**src/rtl/l_buffer_load_ctrl.sv**
```systemverilog
// Preload sequencer for the latency buffer: streams per-engine clause groups,
// then the flat pointer table, from two valid/ready host streams.
module l_buffer_load_ctrl #(
  parameter int NUM_ENGINE  = 2,
  parameter int LIT_IDX_MAX = 4,
  parameter int CLA_LENGTH  = 3,
  parameter int CLQ_DEPTH   = 64,
  localparam int LW        = $clog2(LIT_IDX_MAX) + 1,
  localparam int PW        = $clog2(CLQ_DEPTH),
  localparam int NODE_W    = CLA_LENGTH * (LW + PW),
  localparam int NCW       = $clog2(CLQ_DEPTH) + 1,
  localparam int EW        = (NUM_ENGINE > 1) ? $clog2(NUM_ENGINE) : 1,
  localparam int PTR_TOTAL = NUM_ENGINE * 2 * LIT_IDX_MAX,
  localparam int PCW       = $clog2(PTR_TOTAL + 1)
) (
  input  logic              clock,
  input  logic              reset,
  input  logic              start_in,
  input  logic [NCW-1:0]    num_cla_in,
  input  logic [NODE_W-1:0] src_cla_in,
  input  logic              src_cla_valid_in,
  output logic              src_cla_ready_out,
  input  logic [PW-1:0]     src_ptr_in,
  input  logic              src_ptr_valid_in,
  output logic              src_ptr_ready_out,
  output logic [NODE_W-1:0] clause_out,
  output logic              load_clause_out,
  output logic              load_change_engine_out,
  output logic [PW-1:0]     ptr_out,
  output logic              load_ptr_out,
  output logic [EW-1:0]     engine_idx_out,
  output logic              busy_out,
  output logic              done_out
);

  typedef enum logic [1:0] {IDLE, CLA, PTR, DONE} state_t;

  state_t            state_q;
  logic [NCW-1:0]    num_cla_q, cla_cnt_q;
  logic [EW-1:0]     eng_cnt_q, eng_o_q;
  logic [PCW-1:0]    ptr_cnt_q;
  logic [NODE_W-1:0] clause_q;
  logic [PW-1:0]     ptr_q;
  logic              load_clause_q, change_q, load_ptr_q, busy_q, done_q;

  assign src_cla_ready_out      = (state_q == CLA);
  assign src_ptr_ready_out      = (state_q == PTR);
  assign clause_out             = clause_q;
  assign load_clause_out        = load_clause_q;
  assign load_change_engine_out = change_q;
  assign ptr_out                = ptr_q;
  assign load_ptr_out           = load_ptr_q;
  assign engine_idx_out         = eng_o_q;
  assign busy_out               = busy_q;
  assign done_out               = done_q;

  always_ff @(posedge clock) begin
    if (!reset) begin
      state_q       <= IDLE;
      num_cla_q     <= '0;
      cla_cnt_q     <= '0;
      eng_cnt_q     <= '0;
      eng_o_q       <= '0;
      ptr_cnt_q     <= '0;
      clause_q      <= '0;
      ptr_q         <= '0;
      load_clause_q <= 1'b0;
      change_q      <= 1'b0;
      load_ptr_q    <= 1'b0;
      busy_q        <= 1'b0;
      done_q        <= 1'b0;
    end else begin
      load_clause_q <= 1'b0;
      change_q      <= 1'b0;
      load_ptr_q    <= 1'b0;
      done_q        <= 1'b0;
      case (state_q)
        IDLE: if (start_in) begin
          num_cla_q <= num_cla_in;
          cla_cnt_q <= '0;
          eng_cnt_q <= '0;
          eng_o_q   <= '0;
          ptr_cnt_q <= '0;
          busy_q    <= 1'b1;
          state_q   <= (num_cla_in != '0) ? CLA : PTR;
        end
        CLA: if (src_cla_valid_in) begin
          clause_q      <= src_cla_in;
          load_clause_q <= 1'b1;
          // Change marker rides on the first clause of every engine but engine 0
          change_q      <= (cla_cnt_q == '0) && (eng_cnt_q != '0);
          eng_o_q       <= eng_cnt_q;
          if (cla_cnt_q == num_cla_q - NCW'(1)) begin
            cla_cnt_q <= '0;
            if (eng_cnt_q == EW'(NUM_ENGINE - 1)) state_q <= PTR;
            else eng_cnt_q <= eng_cnt_q + EW'(1);
          end else begin
            cla_cnt_q <= cla_cnt_q + NCW'(1);
          end
        end
        PTR: if (src_ptr_valid_in) begin
          ptr_q      <= src_ptr_in;
          load_ptr_q <= 1'b1;
          eng_o_q    <= EW'(ptr_cnt_q / PCW'(2 * LIT_IDX_MAX));
          ptr_cnt_q  <= ptr_cnt_q + PCW'(1);
          if (ptr_cnt_q == PCW'(PTR_TOTAL - 1)) begin
            state_q <= DONE;
            done_q  <= 1'b1;
          end
        end
        DONE: begin
          state_q <= IDLE;
          busy_q  <= 1'b0;
        end
        default: state_q <= IDLE;
      endcase
    end
  end

endmodule

```
**config.mk**
```make
export PLATFORM = ihp-sg13g2
export DESIGN_NAME = l_buffer_load_ctrl
export DESIGN_NICKNAME = d
export VERILOG_FILES = /design/src/rtl/l_buffer_load_ctrl.sv
export SDC_FILE = /design/constraint.sdc
export NUM_CORES = 1
export LEC_CHECK = 0
export ABC_AREA = 1
export BUFFER_PORTS_ARGS = -buffer_cell sg13g2_buf_2
export CAP_MARGIN = 5
export CORE_MARGIN = 20
export CORE_UTILIZATION = 57
export DETAILED_ROUTE_END_ITERATION = 16
export PLACE_DENSITY = 0.94
export SLEW_MARGIN = 20
export SYNTH_ARGS = -nofsm -noshare
export SYNTH_HDL_FRONTEND = slang
export SYNTH_SLANG_ARGS = --single-unit
```
**constraint.sdc**
```tcl
create_clock -name clock -period 3 [get_ports clock]
set_input_delay 0.45 -clock clock [delete_from_list [all_inputs] [get_ports clock]]
set_output_delay 0.45 -clock clock [all_outputs]
set_load 0.005 [all_outputs]
```
# [After elaboration in Yosys (flattened, before gate mapping)]
# Cells that the tools add are included.
[totals] ff_bits=61 input_bits=45 output_inout_bits=41 elab_cells=77
[classes] addsub=4 eq_ne=11 mux=28 n_reduce_logical=21
[op_table] operator="$mux W7" n=3
[op_table] operator="$mux W2" n=7
[op_table] operator="$pmux W7 S2" n=1
[op_table] operator="$reduce_and A2 Y1" n=6
[op_table] operator="$reduce_and A3 Y1" n=4
[op_table] operator="$mux W1" n=10
[op_table] operator="$mux W5" n=2
[op_table] operator="$pmux W5 S2" n=1
[op_table] operator="$pmux W2 S4" n=1
[op_table] operator="$reduce_and A4 Y1" n=2
[op_table] operator="$add A7 B1 Y7 const B" n=1
[op_table] operator="$eq A7 B7 Y1" n=1
[op_table] operator="$logic_not A7 Y1" n=1
[op_table] operator="$reduce_bool A7 Y1" n=1
[op_table] operator="$sub A7 B1 Y7 const B" n=1
[op_table] operator="$ne A2 B1 Y1 const B" n=3
[op_table] operator="$ne A2 B2 Y1 const B" n=3
[op_table] operator="$reduce_and A6 Y1" n=1
[op_table] operator="$reduce_bool A2 Y1" n=3
[op_table] operator="$add A5 B1 Y5 const B" n=1
[op_table] operator="$eq A5 B4 Y1 const B" n=1
[op_table] operator="$eq A2 B2 Y1 const B" n=2
[op_table] operator="$pmux W1 S2" n=2
[op_table] operator="$pmux W1 S3" n=1
[op_table] operator="other kinds (5)" n=5

# [Logic depth before layout (Yosys ltp)]
# Gate-level depths: netlist of run 1.
[logic_depth] depth_word=5 mapped_depth=13 ltp_nobuf=13

# [Worst setup path after synthesis of run 1]
# Ideal clock, no wire load.
[synth_path] path_type="input to register" from="input src_cla_valid_in" to="register cla_cnt_q[6]" setup_ns=0.123 arrival_ns=1.091 required_time_ns=2.877 path_slack_ns=1.786 stages=8 n_path_buf=0 cell_sequence="inv_1 > a21oi_1 > nand2_1 > inv_2 > and3_1 > nand2_1 > xor2_1 > nor2_1"
[synth_between] elab_chain_len=2
[synth_lines] item="start, declared" line_no="21" rtl="input logic src_cla_valid_in,"
[synth_lines] item="$ne A2 B2 Y1 (no line)"
[synth_lines] item="$reduce_and A3 Y1 (no line)"
[synth_lines] item="end signal, assigned" line_no="98" rtl="cla_cnt_q <= cla_cnt_q + NCW'(1);"
[synth_lines] item="end, declared" line_no="39" rtl="logic [NCW-1:0] num_cla_q, cla_cnt_q;"
# Every way passes these cells.
# A chain may end at the register's enable or synchronous reset.

# [Worst setup path in the final report of run 1]
[layout_path] from="register state_q[0]" to="register clause_q[3] (netlist: clause_out[3])"
[layout_between] elab_chain_len=2
[layout_lines] item="start, declared" line_no="38" rtl="state_t state_q;"
[layout_lines] item="start signal, assigned" line_no="85" rtl="state_q <= (num_cla_in != '0) ? CLA : PTR;"
[layout_lines] item="$eq A2 B1 Y1" line_no="77" rtl="case (state_q)"
[layout_lines] item="$reduce_and A2 Y1 (no line)"
[layout_lines] item="end signal, assigned" line_no="88" rtl="clause_q <= src_cla_in;"
[layout_lines] item="end, declared" line_no="42" rtl="logic [NODE_W-1:0] clause_q;"
# Every way passes these cells.

==> summary.txt, run 1 <==
Synthesis
  – Simple-Gate Fraction of Synth Area: 0.142
  – Compound-Gate Fraction of Synth Area: 0.173
  – Synth cell types: 26
  – Avg Cell Area, Syn: 15.9 um^2
  – Ys Warns: 1
  – Xor/xnor share of the synthesized area: 0.0305
  – Mapped Area: roughly 0.0052 mm^2
  – Post-synthesis register bit count: 61
  – Sequential area share after synthesis: 0.571
  – Mux contribution to synthesized area: 0
  – Largest family of logic cells by synthesized area: compound AO/OA/AOI/OAI gates
  – Synth Instances: 328

Layout
  – Nets@finish: 542
  – Non-filler instance count after layout: 498
  – Area occupied by multi-input gates: 0.00180 mm^2
  – Share of layout cells above drive strength 1: 0.227
  – Fin util: 0.791
  – P&R area growth vs syn: 31.2%
  – Fillers: around 320
  – Register area: 0.00299 mm^2
  – Ant diodes: 0

Timing
  – Final hold slack: 0.285 ns
  – Final Hold Fails: 0
  – Worst slew margin: 0.877
  – Fmax: between 0.5 and 0.6 GHz
  – Measured slew at the worst slew-check pin: 0.309 ns
  – Setup_tns: 0 ns
  – Min Tclk post-route: 1.73 ns
  – Final Max Slew Viols: 0
  – Worst Clk Skew: 0.00428 ns
  – Setup violators final: 0
  – RSZ-0062 raised after global routing: no
  – Max-fanout violation count: 1
  – Final Cycle Share: 0.578

GRT
  – Total GRT Usage: 0.0872
  – Initial antenna violation count: 0
  – First-pass GRT wire length: 17,200 um
  – Largest net degree at the start of global routing: 17
  – GRT overflow: 0
  – Vias in the first global route: 2,701

Pwr
  – Power Density: between 300 and 400 mW/mm^2
  – Peak supply drop: 5340 uV
  – Total power: 0.00266 W
  – Leak: around 160 nW

Clock tree
  – Num CTS Buffers: 17
  – # hold bufs at CTS: 0
  – Worst-path clk slew: 0.03 ns
  – # Post-CTS Setup Buffers: 0
  – Max H-tree Level: 4
  – Clock sinks: 61
  – Later-pin clock latency in the skew report: 0.33 ns
  – CTS max path bufs: 2
  – CTS tree: built
  – # resized after CTS: 0
  – Clk root buf: buf_4

Critical path
  – Reg2reg path depth: 10
  – WP data required: 3.20 ns
  – Critical Path End Type: register
  – Reg-to-Reg Start: state_q[0]
  – CP Launch Type: register
  – Reg2Reg Capture Point: clause_out[3]
  – Crit path launch: state_q[0]
  – Arr. time, crit path: approximately 1.9 ns
  – CP max FO: 8
  – R2R Setup Slk: 1.27 ns
  – WS Path Type: register to register

Min path
  – Hold_sp: src_cla_in[11]
  – Class of the worst hold path: input port to register
  – Hold path cells: 3
  – Hold endpoint: clause_out[11]

Flow run
  – Max Cap Viol: 0

Detailed routing
  – Vias/cell: 5.30
  – Routed WL per cell: around 22 um
  – Via count: 2,640
  – DRC Markers: 0
  – Drt first pass iters: 4
  – Initial DRC Count: 219
  – Routed WL: 10,900 um
  – ANT nets after route: 0

Outcome
  – Failing checks: max-fanout violations
  – Status: complete, but fails checks

Placement
  – IO Port Bufs: 85
  – DP Wirelength: 8660 um
  – Routability cong.: 0.580
  – Inst Count DP: around 480

Floorplan
  – Num tapcells: 0
  – Die span in y: 136 um
  – Die area: roughly 0.018 mm^2
  – Row count: 24
  – Core box area: around 0.0087 mm^2
  – Die span in x: 136 um
  – I/O pins: 86
  – Initial Utilization: 0.603
## cell usage after synthesis
master / number / area share
dfrbpq_1: 61 / 0.57
inv_1: 55 / 0.057
a21oi_1: 51 / 0.088
o21ai_1: 46 / 0.080
nand2_1: 24 / 0.033
nor2_1: 20 / 0.028
buf_1: 9 / 0.012
nand3_1: 9 / 0.016
xnor2_1: 8 / 0.022
nor3_1: 6 / 0.010
nor2_2: 5 / 0.010
nand2_2: 4 / 0.0083
nor2b_1: 4 / 0.0069
nor4_1: 4 / 0.0083
and2_1: 3 / 0.0052
buf_2: 3 / 0.0052
xor2_1: 3 / 0.0083
and3_1: 2 / 0.0049
inv_2: 2 / 0.0028
nand2b_1: 2 / 0.0035
nand3b_1: 2 / 0.0049
a21o_1: 1 / 0.0024
a22oi_1: 1 / 0.0021
buf_8: 1 / 0.0045
nand4_1: 1 / 0.0021
tiehi: 1 / 0.0014
## where the power goes
group / internal (W) / total, W / switching [W]
logic: 0.000239 / 0.000604 / 0.000365
registers: 0.00135 / 0.00143 / 0.0000788
clock network: 0.000404 / 0.000626 / 0.000222
total: 0.00199 / 0.00266 / 0.000666
## placed cells by master, fill, tap and decap left out, drive strengths merged, types with 2 or more instances in the layout
cell / synthesis / final
xor2: 3 / 3
nand3b: 2 / 2
buf: 13 / 120
a21oi: 51 / 51
o21ai: 46 / 46
inv: 57 / 60
tiehi: 1 / 61
dfrbpq: 61 / 61
nor3: 6 / 6
nor4: 4 / 4
nor2: 25 / 25
and3: 2 / 2
nor2b: 4 / 4
nand2: 28 / 28
and2: 3 / 3
xnor2: 8 / 8
nand2b: 2 / 2
nand3: 9 / 9
## flip-flops by register name, indices dropped and copies added (netlist names), 2 cells and up
name and cells:
num_cla_q 7, ptr_cnt_q 5, clause_out 27, state_q 2
ptr_out 6, cla_cnt_q 7
## cell type report
| type | instances | area share |
|---|---|---|
| Inverter | 57 | 0.0458 |
| Sequential cell | 61 | 0.436 |
| Tie cell | 61 | 0.0646 |
| Timing Repair Buffer | 103 | 0.131 |
| Clock inverter | 3 | 0.00238 |
| Multi-Input combinational cell | 196 | 0.263 |
| Clock buffer | 17 | 0.0571 |
## cells by family (layout without fill, tap and decap cells)
kind of cell           count (synthesis)  count (layout)
AO/OA/AOI/OAI                         99              99
XOR/XNOR                              11              11
buffers and inverters                 70             180
flip-flops                            61              61
other                                  1              61
AND/OR/NAND/NOR                       86              86
## worst max-delay path, cell delays in order (launching register included)
cell      delay [ns]
dfrbpq_1        0.23
inv_1           0.12
nor2_2          0.15
inv_1           0.09
nor2_1          0.14
buf_1           0.19
buf_1           0.16
buf_1           0.17
buf_1           0.19
o21ai_1         0.09
a21oi_1         0.08
## worst max path at each step
stage	endpoint	slack, ns
global placement	clause_out[5]	1.39
floorplan	cla_cnt_q[6]	1.79
CTS	clause_out[3]	1.31
detailed placement	clause_out[3]	1.34
finish	clause_out[3]	1.27
global route	clause_out[0]	1.11
## metrics by stage
stage / worst slack (ns) / instance area (um^2)
after floorplan: 1.79 / 5660
after global placement: 1.39 / 6450
after detailed placement: 1.34 / 6450
after CTS: 1.31 / 6860
after global routing: 1.11 / 6860
final: 1.27 / 6860
## routing by layer
metal | up-vias | GRT usage | routed length [um]
Metal4 | 0 | 0.00234 | 402
Metal5 | - | 0 | 0
Metal2 | 1162 | 0.235 | 6190
Metal3 | 82 | 0.125 | 4350
Metal1 | 1396 | - | -
(Power assumes the default switching activity.)
==> run 2, diff against run 1 <==
--- a/config.mk
+++ b/config.mk
@@ -9,9 +9,9 @@
 export BUFFER_PORTS_ARGS = -buffer_cell sg13g2_buf_2
 export CAP_MARGIN = 5
 export CORE_MARGIN = 20
-export CORE_UTILIZATION = 57
+export CORE_UTILIZATION = 53
 export DETAILED_ROUTE_END_ITERATION = 16
-export PLACE_DENSITY = 0.94
+export PLACE_DENSITY = 0.89
 export SLEW_MARGIN = 20
 export SYNTH_ARGS = -nofsm -noshare
 export SYNTH_HDL_FRONTEND = slang
==> constraint.sdc (replaced) <==
create_clock -name clock -period 1.8 [get_ports clock]
set_input_delay 0.27 -clock clock [delete_from_list [all_inputs] [get_ports clock]]
set_output_delay 0.27 -clock clock [all_outputs]
set_load 0.005 [all_outputs]
==> run 2 against run 1 <==
Net effect: the run still ends with max-fanout violations unresolved; critical path depth down 2; final area is 0.19% higher; fmax increased by 19%; non-clock buffer count is 2 lower; register-to-register slack worse by 0.92 ns; clock skew grew 0.00065 ns; via count down 2.8%; die area increased by 5.3%; worst hold slack lost 0.18 ns; power up 67%; critical path type unchanged; critical endpoint is now clause_out[2].
==> summary.txt, run 2 (synthesis results as in run 1) <==
Placement
  – DP Wirelength: 8880 um
  – IO Port Bufs: 85
  – Routability cong.: 0.566
  – Post-DP Area: 0.00646 mm^2

Detailed routing
  – Metal3 WL: 4420 um
  – WL Metal2: 5950 um
  – Highest Signal Layer: Metal4
  – Vias/cell: 5.17
  – Drt first pass iters: 4
  – Initial DRC Count: around 120
  – Via count: 2,565
  – Routed WL: 10,700 um
  – WL Metal4: 362 um
  – ANT nets after route: 0
  – Routed WL per cell: 21.6 um
  – DRC Markers: 0

Timing
  – Max-fanout violation count: 1
  – Final Max Slew Viols: 0
  – Final Cycle Share: 0.809
  – Worst Clk Skew: 0.00493 ns
  – Final Hold Fails: 0
  – Worst slew margin: 0.856
  – Setup violators final: 0
  – Measured slew at the worst slew-check pin: ~0.36 ns
  – Min Tclk post-route: 1.46 ns
  – Setup_tns: 0 ns
  – Fmax: 0.686 GHz
  – RSZ-0062 raised after global routing: no

Floorplan
  – Core box area: slightly above 0.009 mm^2
  – Die span in y: roughly 140 um
  – Die span in x: 139 um
  – Num tapcells: 0
  – Die area: about 0.019 mm^2
  – Row count: 25
  – Initial Utilization: 0.560
  – I/O pins: 86

Clock tree
  – Later-pin clock latency in the skew report: around 0.33 ns
  – CTS max path bufs: 2
  – Clk root buf: buf_4
  – Worst-path clk slew: approximately 0.030 ns
  – Max H-tree Level: 4
  – # hold bufs at CTS: 0
  – # Post-CTS Setup Buffers: 0
  – CTS tree: built
  – Clock sinks: 61
  – # resized after CTS: 0
  – Num CTS Buffers: 17

Critical path
  – Delay of the slowest cell on the worst path: 0.30 ns
  – Cell mode on critical path: inv_1
  – Cell family with the largest share of critical-path delay: buffers and inverters
  – Cell Chain, Critical Path: inv_1, nor2_2, inv_1, nor2_1, buf_8, buf_2, o21ai_1, a21oi_1
  – Reg2Reg Capture Point: clause_out[2]
  – Crit path buf inv count: 4
  – WS Path Type: register to register
  – R2R Setup Slk: 0.34 ns
  – Critical Path End Type: register
  – CP Launch Type: register
  – Crit path depth: 8
  – Reg2reg path depth: 8
  – WP data required: 2.00 ns
  – CP max FO: 8
  – Crit-path slowest cell: nor2_1
  – Critical Path Sink: clause_out[2]
  – Crit path launch: state_q[0]
  – Arr. time, crit path: 1.65 ns
  – Reg-to-Reg Start: state_q[0]

Pwr
  – Clock power frac: 0.236
  – Power Internal: 0.00333 W
  – Sw frac: 0.248
  – Peak supply drop: 5250 uV
  – Total power: approximately 0.0044 W
  – Sequential Power Share: 0.537
  – NetSw: 0.00110 W
  – Leak: 200 nW
  – Power Density: 645 mW/mm^2
  – Comb power frac: 0.228

Layout
  – P&R area growth vs syn: 31.4%
  – Commonest non-fill, non-tap cells in the layout: 91 x buf_2, 61 x dfrbpq_1, 61 x tiehi
  – Leading cell type in the layout, fill and taps excluded: buf_2
  – Nets@finish: 540
  – Ant diodes: 0
  – Final instance area: around 0.0069 mm^2
  – Share of layout cells above drive strength 1: 0.242
  – Max reg flops: 27

GRT
  – Largest net degree at the start of global routing: 17
  – Total GRT Usage: 0.0792
  – First-pass GRT wire length: 16,900 um
  – Initial antenna violation count: 0
  – GRT overflow: 0
  – Vias in the first global route: 2,684

Flow run
  – Max Cap Viol: 0

Outcome
  – Failing checks: max-fanout violations
  – Status: complete, but fails checks

Min path
  – Class of the worst hold path: input port to register
  – Hold_sp: src_cla_in[17]
[run 2: stage by stage]
step	setup WS (ns)	hold WS, ns	cells	util
global placement	0.489	0.291	476	0.692
global route	0.199	0.0792	496	0.735
finish	0.343	0.104	496	0.735
detailed placement	0.369	0.297	476	0.692
CTS	0.353	0.0934	496	0.735
floorplan	0.679	0.280	388	-
[run 2: area by class of cell]
cell class	instances	area, um^2
Clock buffer	17	392
Clock inverter	3	16.3
Fill cell	423	2470
Inverter	57	314
Multi-Input combinational cell	196	1800
Sequential cell	61	2990
Tie cell	61	443
Timing Repair Buffer	101	914
[run 2: tightest hold or removal path, cell delays in order]
cell     delay, ns
buf_2         0.06
inv_1         0.03
a21oi_1       0.04
[run 2: power groups by stage]
stage | sequential [W] | combinational [W] | clock [W]
after floorplan | 0.00236 | 0.000636 | 0
final | 0.00238 | 0.00101 | 0.00104
after global routing | 0.00240 | 0.00113 | 0.00111
after global placement | 0.00239 | 0.000958 | 0
after detailed placement | 0.00240 | 0.00101 | 0
after CTS | 0.00238 | 0.00101 | 0.00106
[run 2: worst min-delay path by stage]
stage	end	slack (ns)	cells past startpoint
after detailed placement	ptr_cnt_q[4]	0.30	2
final	clause_out[17]	0.10	3
after global routing	clause_out[13]	0.08	3
after global placement	ptr_cnt_q[4]	0.29	2
after floorplan	ptr_cnt_q[3]	0.28	2
after CTS	clause_out[13]	0.09	3
[run 2: routing by layer]
metal / vias to the layer above / GRT usage
Metal2: 1116 / 0.206
Metal3: 60 / 0.121
Metal4: 0 / 0
Metal5: - / 0
Metal1: 1389 / -
==> run 3, diff against run 2 <==
--- a/config.mk
+++ b/config.mk
@@ -5,13 +5,13 @@
 export SDC_FILE = /design/constraint.sdc
 export NUM_CORES = 1
 export LEC_CHECK = 0
-export ABC_AREA = 1
+export ABC_AREA = 0
 export BUFFER_PORTS_ARGS = -buffer_cell sg13g2_buf_2
 export CAP_MARGIN = 5
 export CORE_MARGIN = 20
-export CORE_UTILIZATION = 53
+export CORE_UTILIZATION = 48
 export DETAILED_ROUTE_END_ITERATION = 16
-export PLACE_DENSITY = 0.89
+export PLACE_DENSITY = 0.84
 export SLEW_MARGIN = 20
 export SYNTH_ARGS = -nofsm -noshare
 export SYNTH_HDL_FRONTEND = slang
==> constraint.sdc (replaced) <==
create_clock -name clock -period 1.3 [get_ports clock]
set_input_delay 0.195 -clock clock [delete_from_list [all_inputs] [get_ports clock]]
set_output_delay 0.195 -clock clock [all_outputs]
set_load 0.005 [all_outputs]
==> run 3 against run 2 <==
Net effect: the run still ends with max-fanout violations unresolved; highest routed layer unchanged; setup slack got worse by 0.31 ns; count of clock-buffer cells in the layout did not move; power rose by 3.6%.
==> summary.txt, run 3 <==
Synthesis
  – Mux contribution to synthesized area: 0.0229
  – Share of the synthesized area in the top cell type: 0.538
  – Compound-Gate Fraction of Synth Area: 0.124
  – Post-synthesis register bit count: 61
  – Simple-Gate Fraction of Synth Area: 0.247
  – Largest cells by area after synthesis: dfrbpq_1 54%, a21oi_1 6.7%, nand2_1 6.0%, nand3_1 5.2%, o21ai_1 3.6%
  – Most frequent cell after synthesis: dfrbpq_1
  – Mapped Area: 0.00556 mm^2
  – Sequential area share after synthesis: 0.538
  – Avg Cell Area, Syn: around 17 um^2
  – Xor/xnor share of the synthesized area: 0.0261
  – Synth cell types: 31
  – Synth top cells by count: 61 x dfrbpq_1, 46 x nand2_1, 41 x a21oi_1
  – Dominant cell type by area after synthesis: dfrbpq_1
  – Ys Warns: 1
  – Top_reg_cell synth: dfrbpq_1
  – Synth Instances: about 340
  – Largest family of logic cells by synthesized area: simple AND/OR/NAND/NOR gates

Timing
  – Setup violators final: 0
  – Measured slew at the worst slew-check pin: 0.250 ns
  – Worst setup margin: 0.0294 ns
  – Min Tclk post-route: between 1 and 1.5 ns
  – Max-fanout violation count: 1
  – Fmax: between 0.7 and 0.8 GHz
  – Setup_tns: 0 ns
  – Worst slew margin: 0.900
  – Final Max Slew Viols: 0
  – Final Cycle Share: 0.977
  – RSZ-0062 raised after global routing: yes
  – Worst Clk Skew: roughly 0.0052 ns
  – Final Hold Fails: 0

Detailed routing
  – Initial DRC Count: 157
  – WL Metal4: roughly 390 um
  – Routed WL: 11,800 um
  – WL Metal2: 6730 um
  – DRC Markers: 0
  – Drt first pass iters: 4
  – Metal3 WL: 4700 um
  – Vias/cell: roughly 5.4
  – Via count: 2,810
  – Routed WL per cell: 22.7 um
  – ANT nets after route: 0

Pwr
  – Leak: approximately 260 nW
  – Power Density: 621 mW/mm^2
  – Peak supply drop: 7670 uV

Critical path
  – Reg2reg path depth: 7
  – Critical Path Sink: eng_cnt_q
  – Crit path depth: 7
  – Cell family with the largest share of critical-path delay: simple AND/OR/NAND/NOR gates
  – CP max FO: 4
  – Delay of the slowest cell on the worst path: 0.24 ns
  – WS Path Type: register to register
  – CP Launch Type: register
  – Critical Path End Type: register
  – Arr. time, crit path: 1.48 ns
  – Reg2Reg Capture Point: eng_cnt_q
  – Crit path buf inv count: 1
  – WP data required: ~1.5 ns
  – R2R Setup Slk: 0.03 ns
  – Crit path launch: num_cla_q[3]
  – Cell Chain, Critical Path: xor2_1, mux2_1, a22oi_1, or4_1, buf_4, o21ai_1, nor2b_1
  – Crit-path slowest cell: or4_1
  – Reg-to-Reg Start: num_cla_q[3]

Floorplan
  – I/O pins: 86
  – Die area: 0.0218 mm^2
  – Core box area: about 0.011 mm^2
  – Row count: 27
  – Die span in y: 148 um
  – Die span in x: 148 um
  – Initial Utilization: 0.509
  – Num tapcells: 0

Min path
  – Hold_sp: src_cla_in[20]
  – Hold path cells: 3
  – Class of the worst hold path: input port to register

Clock tree
  – Later-pin clock latency in the skew report: between 0.3 and 0.4 ns
  – CTS tree: built
  – Clk root buf: buf_4
  – Max H-tree Level: 4
  – Clock sinks: 61
  – CTS max path bufs: 2
  – Worst-path clk slew: 0.03 ns
  – Num CTS Buffers: 17

Flow run
  – Max Cap Viol: 0

GRT
  – Vias in the first global route: 2,893
  – First-pass GRT wire length: around 18,000 um
  – Largest net degree at the start of global routing: 17
  – GRT overflow: 0
  – Initial antenna violation count: 0
  – Total GRT Usage: 0.0763

Layout
  – Nets@finish: 565
  – Leading cell type in the layout, fill and taps excluded: buf_2
  – Commonest non-fill, non-tap cells in the layout: 86 x buf_2, 61 x tiehi, 56 x dfrbpq_1
  – Share of layout cells above drive strength 1: 0.236
  – Max reg flops: 27
  – P&R area growth vs syn: 32.9%
  – Ant diodes: 0

Placement
  – Routability cong.: about 0.58
  – Pre-CTS setup slack: -0.0434 ns
  – DP Wirelength: approximately 9500 um
  – IO Port Bufs: 85

Outcome
  – Failing checks: max-fanout violations
  – Status: complete, but fails checks
==> run 3: worst min-delay path: cells and delay by family <==
kind                   cells  cell delay (ns)
buffers and inverters      1             0.06
AO/OA/AOI/OAI              1             0.05
AND/OR/NAND/NOR            1             0.03
==> run 3: area by class of cell <==
type	instances	area, um^2
timing repair buffer	125	1130
clock buffer	17	392
clock inverter	3	16.3
tie	61	443
multi-input combinational	242	2340
sequential	61	3000
fill	529	3540
inverter	12	65.3
==> run 3: worst min-delay path by stage <==
stage                                 to  slack [ns]
final                     clause_out[20]        0.04
after global routing       clause_out[2]        0.02
after CTS                 clause_out[19]        0.03
after detailed placement  clause_out[22]        0.29
after global placement    clause_out[12]        0.29
after floorplan            clause_out[0]        0.29
==> run 3: through the flow <==
step	hold WS (ns)	power [W]	util	area (um^2)	instances
finish	0.0399	0.00459	0.676	7380	521
floorplan	0.285	0.00295	-	5990	396
CTS	0.0261	0.00460	0.672	7340	518
detailed placement	0.291	0.00314	0.631	6890	496
global placement	0.285	0.00312	0.631	6890	496
global route	0.0174	0.00475	0.676	7380	521
==> run 3: kinds of logic after synthesis <==
logic type             Yosys count
AND/OR/NAND/NOR                152
AO/OA/AOI/OAI                   73
flip-flops                      61
buffers and inverters           32
XOR/XNOR                        10
multiplexers                     7
other                            1
==> run 3: per-layer routing <==
| metal | vias to the layer above | GRT usage | share of wire |
|---|---|---|---|
| Metal2 | 1210 | 0.206 | 0.57 |
| Metal3 | 78 | 0.110 | 0.40 |
| Metal1 | 1522 | - | - |
| Metal5 | - | 0 | 0 |
| Metal4 | 0 | 0.00107 | 0.033 |
==> run 3: timing repair <==
item / 4_1_cts / 5_1_grt
setup buffers: 2 / 3
setup endpoints to repair: 7 / 11
gates cloned: 0 / 0
hold buffers: 0 / 0
gates resized for setup: 6 / 5
hold endpoints to repair: 0 / 0
pin swaps: 1 / 3
==> run 3: power by group <==
| part | internal (W) | total [W] | switching [W] |
|---|---|---|---|
| sequential | 0.00265 | 0.00269 | 0.0000425 |
| combinational | 0.000200 | 0.000450 | 0.000250 |
| clock | 0.000932 | 0.00145 | 0.000515 |
| total | 0.00378 | 0.00459 | 0.000808 |
